File: src/rtl/seven_segment_pkg.sv
// Shared constants for the seven-segment display driver: segment bit positions
// and the hex glyph table (bit 0 = segment a ... bit 6 = segment g).
package seven_segment_pkg;

  localparam int unsigned SEG_A  = 0;
  localparam int unsigned SEG_B  = 1;
  localparam int unsigned SEG_C  = 2;
  localparam int unsigned SEG_D  = 3;
  localparam int unsigned SEG_E  = 4;
  localparam int unsigned SEG_F  = 5;
  localparam int unsigned SEG_G  = 6;
  localparam int unsigned SEG_DP = 7;

  localparam int unsigned SEG_COUNT = 8;

  localparam logic [6:0] HEX_GLYPH [16] = '{
    7'h3F, 7'h06, 7'h5B, 7'h4F,  // 0 1 2 3
    7'h66, 7'h6D, 7'h7D, 7'h07,  // 4 5 6 7
    7'h7F, 7'h6F, 7'h77, 7'h7C,  // 8 9 A b
    7'h39, 7'h5E, 7'h79, 7'h71   // C d E F
  };

endpackage

File: src/rtl/seven_segment_multiplexer_if.sv
// Load port of the display driver: a frame of nibbles, decimal points and the
// leading-zero flag, transferred with a valid/ready handshake.
interface seven_segment_multiplexer_if #(
  parameter int NUM_DIGITS = 8
);

  logic [NUM_DIGITS*4-1:0] data;
  logic [NUM_DIGITS-1:0]   pointEnable;
  logic                    suppressZeros;
  logic                    loadValid;
  logic                    loadReady;

  modport master (
    output data,
    output pointEnable,
    output suppressZeros,
    output loadValid,
    input  loadReady
  );

  modport slave (
    input  data,
    input  pointEnable,
    input  suppressZeros,
    input  loadValid,
    output loadReady
  );

endinterface

File: src/rtl/seven_segment_glyph.sv
// Combinational hex nibble plus decimal point to active-high segment mask.
module seven_segment_glyph
  import seven_segment_pkg::*;
(
  input  logic [3:0]           nibble,
  input  logic                 point,
  output logic [SEG_COUNT-1:0] segment_mask
);

  always_comb begin
    // NOTE: every output of a combinational block gets a default first, so no
    // path leaves it unassigned and no latch is inferred.
    segment_mask                = '0;
    segment_mask[SEG_G:SEG_A]   = HEX_GLYPH[nibble];
    segment_mask[SEG_DP]        = point;
  end

endmodule

File: src/rtl/seven_segment_multiplexer.sv
// Time-multiplexed seven-segment scanner with double-buffered frame loads,
// inter-digit blanking, PWM brightness, leading-zero blanking and output polarity.
module seven_segment_multiplexer
  import seven_segment_pkg::*;
#(
  parameter int NUM_DIGITS         = 8,
  parameter int SLOT_CYCLES        = 12500,
  parameter int BLANK_CYCLES       = 64,
  parameter int BRIGHTNESS_BITS    = 4,
  parameter bit SEGMENT_ACTIVE_LOW = 1'b1,
  parameter bit DIGIT_ACTIVE_LOW   = 1'b1
) (
  input  logic                        clock,
  input  logic                        reset,
  seven_segment_multiplexer_if.slave  load,
  input  logic [BRIGHTNESS_BITS-1:0]  brightness,
  output logic                        frameStart,
  output logic [SEG_COUNT-1:0]        segmentEnableN,
  output logic [NUM_DIGITS-1:0]       digitEnableN
);

  localparam int DIGIT_W = (NUM_DIGITS > 1) ? $clog2(NUM_DIGITS) : 1;
  localparam int SLOT_W  = (SLOT_CYCLES > 1) ? $clog2(SLOT_CYCLES) : 1;

  localparam logic [SLOT_W-1:0]          SLOT_LAST   = SLOT_W'(SLOT_CYCLES - 1);
  localparam logic [SLOT_W-1:0]          BLANK_END   = SLOT_W'(BLANK_CYCLES);
  localparam logic [DIGIT_W-1:0]         DIGIT_LAST  = DIGIT_W'(NUM_DIGITS - 1);
  localparam logic [BRIGHTNESS_BITS-1:0] BRIGHT_FULL = '1;
  localparam logic [SEG_COUNT-1:0]       SEG_OFF     = SEGMENT_ACTIVE_LOW ? '1 : '0;
  localparam logic [NUM_DIGITS-1:0]      DIGIT_OFF   = DIGIT_ACTIVE_LOW ? '1 : '0;

  typedef struct packed {
    logic [NUM_DIGITS*4-1:0] data;
    logic [NUM_DIGITS-1:0]   points;
    logic                    suppress;
  } frame_buf_t;

  logic [SLOT_W-1:0]          slot_count_q, slot_count_d;
  logic [DIGIT_W-1:0]         digit_q, digit_d;
  logic [BRIGHTNESS_BITS-1:0] pwm_count_q, pwm_count_d;
  logic                       pending_q, pending_d;
  logic                       load_ready_q, load_ready_d;
  logic                       frame_start_q, frame_start_d;
  frame_buf_t                 shadow_q, shadow_d;
  frame_buf_t                 active_q, active_d;
  logic [SEG_COUNT-1:0]       segment_q, segment_d;
  logic [NUM_DIGITS-1:0]      digit_en_q, digit_en_d;

  logic                       boundary;
  logic                       load_fire;
  logic [NUM_DIGITS-1:0]      suppressed;
  logic                       zero_run;
  logic [3:0]                 cur_nibble;
  logic                       cur_point;
  logic                       cur_suppressed;
  logic                       lit;
  logic [SEG_COUNT-1:0]       glyph_mask;
  logic [SEG_COUNT-1:0]       seg_logic;
  logic [NUM_DIGITS-1:0]      dig_logic;

  assign boundary  = (slot_count_q == '0) && (digit_q == '0);
  assign load_fire = load.loadValid && load_ready_q;

  // Scan counters: slot position inside a digit, digit index, PWM phase.
  always_comb begin
    slot_count_d = slot_count_q + 1'b1;
    digit_d      = digit_q;
    pwm_count_d  = pwm_count_q + 1'b1;
    if (slot_count_q == SLOT_LAST) begin
      slot_count_d = '0;
      digit_d      = (digit_q == DIGIT_LAST) ? '0 : digit_q + 1'b1;
    end
  end

  // Double buffer: a pending shadow frame is promoted only at a frame boundary,
  // so a frame is never shown half old and half new.
  always_comb begin
    shadow_d      = shadow_q;
    active_d      = active_q;
    pending_d     = pending_q;
    if (boundary && pending_q) begin
      active_d  = shadow_q;
      pending_d = 1'b0;
    end
    if (load_fire) begin
      shadow_d.data     = load.data;
      shadow_d.points   = load.pointEnable;
      shadow_d.suppress = load.suppressZeros;
      pending_d         = 1'b1;
    end
    load_ready_d  = ~pending_d;
    frame_start_d = boundary;
  end

  // Leading-zero run is tracked from the most significant digit downwards.
  always_comb begin
    suppressed = '0;
    zero_run   = 1'b1;
    for (int i = NUM_DIGITS - 1; i >= 0; i--) begin
      zero_run      = zero_run && (active_q.data[i*4 +: 4] == 4'h0) && !active_q.points[i];
      suppressed[i] = active_q.suppress && (i != 0) && zero_run;
    end
  end

  always_comb begin
    cur_nibble     = '0;
    cur_point      = 1'b0;
    cur_suppressed = 1'b0;
    for (int i = 0; i < NUM_DIGITS; i++) begin
      if (digit_q == DIGIT_W'(i)) begin
        cur_nibble     = active_q.data[i*4 +: 4];
        cur_point      = active_q.points[i];
        cur_suppressed = suppressed[i];
      end
    end
  end

  seven_segment_glyph u_glyph (
    .nibble       (cur_nibble),
    .point        (cur_point),
    .segment_mask (glyph_mask)
  );

  always_comb begin
    lit = (slot_count_q >= BLANK_END)
       && ((brightness == BRIGHT_FULL) || (pwm_count_q < brightness))
       && !cur_suppressed;
    seg_logic = lit ? glyph_mask : '0;
    dig_logic = '0;
    for (int i = 0; i < NUM_DIGITS; i++) begin
      dig_logic[i] = lit && (digit_q == DIGIT_W'(i));
    end
    segment_d  = SEGMENT_ACTIVE_LOW ? ~seg_logic : seg_logic;
    digit_en_d = DIGIT_ACTIVE_LOW ? ~dig_logic : dig_logic;
  end

  // NOTE: sequential state is updated only with non-blocking assignments so
  // every flop samples the pre-edge values regardless of statement order.
  always_ff @(posedge clock or posedge reset) begin
    if (reset) begin
      slot_count_q  <= '0;
      digit_q       <= '0;
      pwm_count_q   <= '0;
      pending_q     <= 1'b0;
      load_ready_q  <= 1'b1;
      frame_start_q <= 1'b0;
      // NOTE: the frame buffers are plain flops, not a RAM, so resetting them
      // is cheap and guarantees a blank, deterministic display after reset.
      shadow_q      <= '0;
      active_q      <= '0;
      segment_q     <= SEG_OFF;
      digit_en_q    <= DIGIT_OFF;
    end else begin
      slot_count_q  <= slot_count_d;
      digit_q       <= digit_d;
      pwm_count_q   <= pwm_count_d;
      pending_q     <= pending_d;
      load_ready_q  <= load_ready_d;
      frame_start_q <= frame_start_d;
      shadow_q      <= shadow_d;
      active_q      <= active_d;
      segment_q     <= segment_d;
      digit_en_q    <= digit_en_d;
    end
  end

  assign load.loadReady = load_ready_q;
  assign frameStart     = frame_start_q;
  assign segmentEnableN = segment_q;
  assign digitEnableN   = digit_en_q;

endmodule

File: src/flat_wrapper.sv
// flat-port wrapper written by rule: the top's interface ports become plain ports
module seven_segment_multiplexer_flat import seven_segment_pkg::*;
#(
  parameter int NUM_DIGITS         = 8,
  parameter int SLOT_CYCLES        = 12500,
  parameter int BLANK_CYCLES       = 64,
  parameter int BRIGHTNESS_BITS    = 4,
  parameter bit SEGMENT_ACTIVE_LOW = 1'b1,
  parameter bit DIGIT_ACTIVE_LOW   = 1'b1
)
  (clock, reset, brightness, frameStart, segmentEnableN, digitEnableN, load_data, load_pointEnable, load_suppressZeros, load_loadValid, load_loadReady);
  seven_segment_multiplexer_if #(.NUM_DIGITS(NUM_DIGITS)) load_i ();
  input  logic clock;
  input  logic reset;
  input  logic [BRIGHTNESS_BITS-1:0] brightness;
  output logic frameStart;
  output logic [SEG_COUNT-1:0] segmentEnableN;
  output logic [NUM_DIGITS-1:0] digitEnableN;
  input wire logic [$bits(load_i.data)-1:0] load_data;
  input wire logic [$bits(load_i.pointEnable)-1:0] load_pointEnable;
  input wire logic [$bits(load_i.suppressZeros)-1:0] load_suppressZeros;
  input wire logic [$bits(load_i.loadValid)-1:0] load_loadValid;
  output wire logic [$bits(load_i.loadReady)-1:0] load_loadReady;
  assign load_i.data = load_data;
  assign load_i.pointEnable = load_pointEnable;
  assign load_i.suppressZeros = load_suppressZeros;
  assign load_i.loadValid = load_loadValid;
  assign load_loadReady = load_i.loadReady;
  seven_segment_multiplexer #(.NUM_DIGITS(NUM_DIGITS), .SLOT_CYCLES(SLOT_CYCLES), .BLANK_CYCLES(BLANK_CYCLES), .BRIGHTNESS_BITS(BRIGHTNESS_BITS), .SEGMENT_ACTIVE_LOW(SEGMENT_ACTIVE_LOW), .DIGIT_ACTIVE_LOW(DIGIT_ACTIVE_LOW)) u_core (.clock(clock), .reset(reset), .load(load_i), .brightness(brightness), .frameStart(frameStart), .segmentEnableN(segmentEnableN), .digitEnableN(digitEnableN));
endmodule
File: config.mk
export PLATFORM = ihp-sg13g2
export DESIGN_NAME = seven_segment_multiplexer_flat
export DESIGN_NICKNAME = d
export VERILOG_FILES = /design/src/rtl/seven_segment_pkg.sv /design/src/rtl/seven_segment_multiplexer_if.sv /design/src/rtl/seven_segment_glyph.sv /design/src/rtl/seven_segment_multiplexer.sv /design/src/flat_wrapper.sv
export SDC_FILE = /design/constraint.sdc
export NUM_CORES = 1
export LEC_CHECK = 0
export BUFFER_PORTS_ARGS = -buffer_cell sg13g2_buf_2
export CELL_PAD_IN_SITES_DETAIL_PLACEMENT = 0
export CELL_PAD_IN_SITES_GLOBAL_PLACEMENT = 2
export CORE_MARGIN = 20
export CORE_UTILIZATION = 45
export DETAILED_ROUTE_END_ITERATION = 7
export PLACE_DENSITY = 0.92
export SLEW_MARGIN = 5
export SYNTH_ARGS = -nofsm -noshare
export SYNTH_HDL_FRONTEND = slang
export SYNTH_SLANG_ARGS = --single-unit
File: constraint.sdc
create_clock -name clock -period 9.35 [get_ports clock]
set_input_delay 2.805 -clock clock [delete_from_list [all_inputs] [get_ports clock]]
set_output_delay 2.805 -clock clock [all_outputs]
set_load 0.01 [all_outputs]
==> impl_metrics.toml, run 1 <==
[job]
max_cap_violations = 0

[layout]
final_common_cell = "dfrbpq_1"
area_growth_pct = 20.5
finalNetCount = 635
final-instance-count-excl-fill = 591
diodes = 0
layout-drive-gt1-share_pct = 20.5
final_cell_mix = "dfrbpq_1 (122), mux2_1 (87), buf_2 (65), buf_1 (47), inv_1 (40)"

[global_routing]
grt_usage_pct = 6.24
grt_pass1_wl_mm = 25.8
grt_pass1_vias = 3907
antenna_found_initial = 0
gr-total-overflow = 0
grt_max_degree = 17

[setup_path]
slowest_stage = "nand4_1"
reg2regPathDepth = 6
reg2reg_slack_ns = 7.38
cp_common_cell = "buf_1"
critical_path_class = "input port to register"
cp-start-kind = "input port"
cp.arrival_ns = 3.95
path_max_fanout = 8
crit_buf_inv = 3
crit_path_end_kind = "register"
slowest_delay_ns = 0.23
reg2reg_from = "u_core.slot_count_q[6]"
required_ns = 9.57
r2r-end = "u_core.active_q[18]"
cp_cell_sequence = "buf_2, nand2b_1, a221oi_1, nor3_1, a21oi_1, nand4_1, buf_1, buf_1, nor4_1"
cp_top_family = "simple AND/OR/NAND/NOR gates"

[yosys]
yosys_warnings = 1
seq_area_frac_synth_pct = 59.1
yosys_register_bits = 122
synth_fp_nets = 500
syn_avg_cell_area_sq_um = 22.4
synth_area_sq_um = 10100
synthCells = 452
yosys.cell_types.count = 33

[place]
dp_cells = 536
io_buffer_count = 65
dpl.hpwl_mm = 12.2
place_congestion = 0.514

[clock_tree]
cts_root_buffer = "buf_8"
post_cts_resized = 0
insertion_delay_ns = 0.37
numCtsBuffers = 49
cts_hold_buf = 0
cts_tree = "done"
clk_path_buf_depth = 3
cts_setup_buffers = 0
clk_pin_slew_worst_paths_ns = 0.02
cts_sinks = 122
htree_levels = 5

[detailed_routing]
vias = 3633
drt_pass1_iterations = 4
wl_per_cell_um = 27.6
first_iter_violations = 132
route.detailed.drc = 0
postRouteAntennaNets = 0
vias_per_cell = 6.15
routed_wirelength_mm = 16.3

[timing]
setup_viol = 0
drv_fanout = 1
final.period_utilization_pct = 39.9
hold_violations = 0
timing.fmax_mhz = 268
max_slew_margin_pct = 79.7
maxSlewViolCount = 0
tightest_slew_ns = 0.510
rsz0062_at_grt = "false"
skew_ns = 0.0116
tns_ns = 0
fin_crit_ns = 3.73

[worst_hold_path]
holdPathEnd = "u_core.active_q[35]"
min_from = "u_core.shadow_q[35]"
min_path_cells = 2
hold_class = "register to register"

[power]
power_mw = 1.57
power_density_nw_per_um2 = 129
ir_drop_uv = 1380
leakage_nw = 672

[die]
die_x_um = 190
num_rows = 38
die_h_um = 190
start_util_pct = 47.1
die-area_sq_um = 36100
io_pins = 66
taps = 0
coreArea_sq_um = 21400

[outcome]
status = "finished with violations"
violations = "max-fanout violations"
==> worst max-delay path by stage <==
stage | cells after the start | startpoint | to
after floorplan | 1 | reset | u_core.active_q[0]
after global placement | 9 | brightness[0] | u_core.segmentEnableN[0]
after detailed placement | 9 | brightness[0] | u_core.segmentEnableN[0]
after CTS | 9 | brightness[0] | u_core.segmentEnableN[0]
after global routing | 9 | brightness[0] | u_core.segmentEnableN[0]
final | 9 | brightness[0] | u_core.segmentEnableN[0]
==> cell type report <==
| class | count | area (sq um) |
|---|---|---|
| clock buffers | 49 | 1500 |
| clock inverters | 6 | 32.7 |
| fillers | 1086 | 9260 |
| inverters | 34 | 185 |
| multi-input cells | 268 | 3550 |
| flip-flops and latches | 122 | 5980 |
| repair buffers | 112 | 931 |
==> metrics by stage <==
step,setup WS [ns],hold slack (ns),utilization [%],cell area (sq um)
4_1_cts,5.65,0.293,56.8,12200
5_1_grt,5.52,0.306,56.8,12200
3_3_place_gp,5.30,0.281,49.6,10600
3_5_place_dp,5.27,0.286,49.6,10600
2_1_floorplan,4.25,0.263,-,10100
6_report,5.62,0.287,56.8,12200
==> flip-flops by register name, indices dropped and copies added, names as in the netlist <==
register               count
u_core.active_q           41
u_core.shadow_q           41
u_core.slot_count_q       14
u_core.digitEnableN        8
u_core.segmentEnableN      8
u_core.pwm_count_q         4
u_core.digit_q             3
u_core.frameStart          1
u_core.load.loadReady      1
u_core.pending_q           1
==> logic make-up (layout without fill, tap and decap cells) <==
logic type	after synthesis	count (layout)	synth area share, %
mux	90	90	16.7
flops	122	122	59.1
compound gates	34	34	3.71
xor+xnor	20	20	2.87
buf+inv	62	201	5.78
simple gates	124	124	11.8
==> metal layers <==
layer	track usage [%]	share of wire [%]	routed length, um
Metal2	15.0	53	8640
Metal3	10.4	46	7470
Metal4	0	1.3	218
Metal5	0	0	0
==> synthesized netlist by cell type, drive strengths merged <==
cell type	n	area [sq um]
xnor2	10	145
a221oi	9	131
nor4	13	174
nor2	23	171
nand4	7	76.2
xor2	10	145
nand3b	5	63.5
and4	1	14.5
nor2b	11	103
mux2	87	1580
nand2b	5	56.2
nor3	12	109
nand2	21	152
a22oi	4	43.4
o21ai	10	90.7
mux4	3	114
inv	34	185
a21o	3	38.1
dfrbpq	122	5980
or4	3	43.5
buf	28	399
and2	7	63.5
nand3	11	99.8
a21oi	8	72.6
and3	5	63.5
==> report_power, final <==
group | internal, mW | switching, mW
combinational | 0.0374 | 0.0175
sequential | 0.788 | 0.0230
clock | 0.508 | 0.196
total | 1.33 | 0.236
==> tightest hold or removal path: cells and delay by family, from the launching register on <==
kind / cells / cell delay (ns)
AND/OR/NAND/NOR: 1 / 0.04
flip-flops: 1 / 0.18
AO/OA/AOI/OAI: 1 / 0.04
(Power assumes the default switching activity.)
==> inputs of run 2 (changes only) <==
CORE_UTILIZATION = 42   (was 45)
PLACE_DENSITY = 0.87   (was 0.92)
clock period = 3.8 ns   (was 9.35 ns; I/O delays follow)
==> run 2 against run 1 <==
Effect of this change:
- the flow still finishes with violations (max-fanout violations)
- utilization shrank 4.7 points
- sequential cell count did not move
- register-to-register slack got worse by 5.6 ns
- routed wire length barely moved
- final area barely moved
- count of clock-buffer cells in the layout unchanged
- power grew 150%
- via count fell by 1.6%
- largest cell class unchanged
- largest power group unchanged
==> impl_metrics.toml, run 2 (same netlist as run 1, synthesis figures left out) <==
[global_routing]
grt_pass1_wl_mm = 25.9
gr-total-overflow = 0
busiest_layer = "Metal2"
metal2_usage_pct = 14.6
grt_use_metal4_pct = 0
metal3_usage_pct = 9.50
grt_max_degree = 17
grt_pass1_vias = 3969
grt_usage_pct = 5.89
antenna_found_initial = 0

[power]
switching_share_pct = 15.0
power_switching_mw = 0.579
power_mw = 3.86
leakage_nw = 789
power.share.combinational_pct = 3.5
seq_power_share_pct = 51.7
cellInternalPower_mw = 3.28
ir_drop_uv = 5240
power_density_nw_per_um2 = 317
pwr-share-clk_pct = 44.8

[clock_tree]
numCtsBuffers = 49
cts_sinks = 122
cts_hold_buf = 0
cts_setup_buffers = 0
post_cts_resized = 0
cts_tree = "done"
htree_levels = 5
clk_pin_slew_worst_paths_ns = 0.02
cts_root_buffer = "buf_8"
insertion_delay_ns = 0.36
clk_path_buf_depth = 3

[setup_path]
required_ns = 4.02
cp_common_cell = "buf_1"
cp_cell_sequence = "buf_2, nand2b_1, a221oi_1, nor3_1, a21oi_1, nand4_1, buf_1, buf_1, nor4_1"
crit_buf_inv = 3
cp.arrival_ns = 2.27
cp-start-kind = "input port"
slowest_delay_ns = 0.18
critical_path_class = "input port to register"
crit_path_end_kind = "register"
slowest_stage = "nor4_1"
cp_top_family = "simple AND/OR/NAND/NOR gates"
path_max_fanout = 8

[place]
dpl.hpwl_mm = 12.1
io_buffer_count = 65
place_congestion = 0.514
post-place-ws_ns = 1.39

[timing]
hold_violations = 0
max_slew_margin_pct = 81.6
tns_ns = 0
rsz0062_at_grt = "false"
fin_ws_ns = 1.75
hold-worst-slack_ns = 0.285
setup_viol = 0
timing.fmax_mhz = 488
final.period_utilization_pct = 53.9
maxSlewViolCount = 0
drv_fanout = 1
skew_ns = 0.00708
fin_crit_ns = 2.05
tightest_slew_ns = 0.461

[detailed_routing]
wl_per_cell_um = 27.7
routed_wirelength_mm = 16.3
drt_pass1_iterations = 4
first_iter_violations = 108
vias_per_cell = 6.06
vias = 3576
route.detailed.drc = 0
postRouteAntennaNets = 0

[layout]
fillers = 1257
finalNetCount = 634
layout-drive-gt1-share_pct = 20.8
multi_input_area_sq_um = 3550
final_common_cell = "dfrbpq_1"
diodes = 0
reg_top3 = "u_core.active_q (41), u_core.shadow_q (41), u_core.slot_count_q (14)"
final_cell_mix = "dfrbpq_1 (122), mux2_1 (87), buf_2 (67), buf_1 (44), inv_1 (40)"
final_core_util_pct = 52.1
regArea_sq_um = 5980
area_growth_pct = 20.4

[worst_hold_path]
hold_class = "register to register"

[die]
start_util_pct = 43.3
io_pins = 66
coreArea_sq_um = 23400
die_h_um = 195
die-area_sq_um = 38100
die_x_um = 195
num_rows = 40
taps = 0

[outcome]
status = "finished with violations"
violations = "max-fanout violations"

[job]
max_cap_violations = 0
[run 2: cell count changes in the layout (fill, tap and decap cells not counted), sizes merged]
cell and change:
buf -1
[run 2: path summary, 6_finish.rpt]
check | start | slack (ns) | to | cells past startpoint
worst max-delay path | brightness[0] | 1.75 | u_core.segmentEnableN[0] | 9
worst min-delay path | u_core.shadow_q[35] | 0.28 | u_core.active_q[35] | 2
worst max register to register | u_core.slot_count_q[6] | 1.79 | u_core.active_q[22] | 7
worst min register to register | u_core.shadow_q[35] | 0.28 | u_core.active_q[35] | 2
max in group asynchronous | reset | 1.85 | u_core.segmentEnableN[2] | 6
min in group asynchronous | reset | 1.14 | u_core.active_q[0] | 2
[run 2: power by group through the flow]
| stage | Clock, mW | Sequential, mW | Combinational [mW] |
|---|---|---|---|
| 2_1_floorplan | 0 | 1.99 | 0.102 |
| 3_3_place_gp | 0 | 2.01 | 0.132 |
| 3_5_place_dp | 0 | 2.01 | 0.135 |
| 4_1_cts | 1.74 | 2.00 | 0.137 |
| 5_1_grt | 1.81 | 2.01 | 0.150 |
| 6_report | 1.73 | 2.00 | 0.135 |
[run 2: per-stage QoR]
| step | area, sq um | cells |
|---|---|---|
| floorplan | 10100 | 452 |
| CTS | 12200 | 590 |
| global route | 12200 | 590 |
| detailed placement | 10600 | 535 |
| finish | 12200 | 590 |
| global placement | 10600 | 535 |
[run 2: cell type report]
| type | instances | share of cell area [%] |
|---|---|---|
| sequential | 122 | 49.1 |
| clock inverter | 6 | 0.268 |
| multi-input combinational | 268 | 29.2 |
| timing repair buffer | 111 | 7.62 |
| clock buffer | 49 | 12.4 |
| inverter | 34 | 1.52 |
[run 2: metal layers]
layer	wire [um]	vias up	share of wire (%)
Metal5	0	-	0
Metal1	-	1942	-
Metal4	238	0	1.5
Metal3	7260	46	44
Metal2	8830	1588	54
[run 2: worst min-delay path, cell delays in order (launching register included)]
cell	delay, ns
dfrbpq_1	0.17
nand2_1	0.04
o21ai_1	0.04
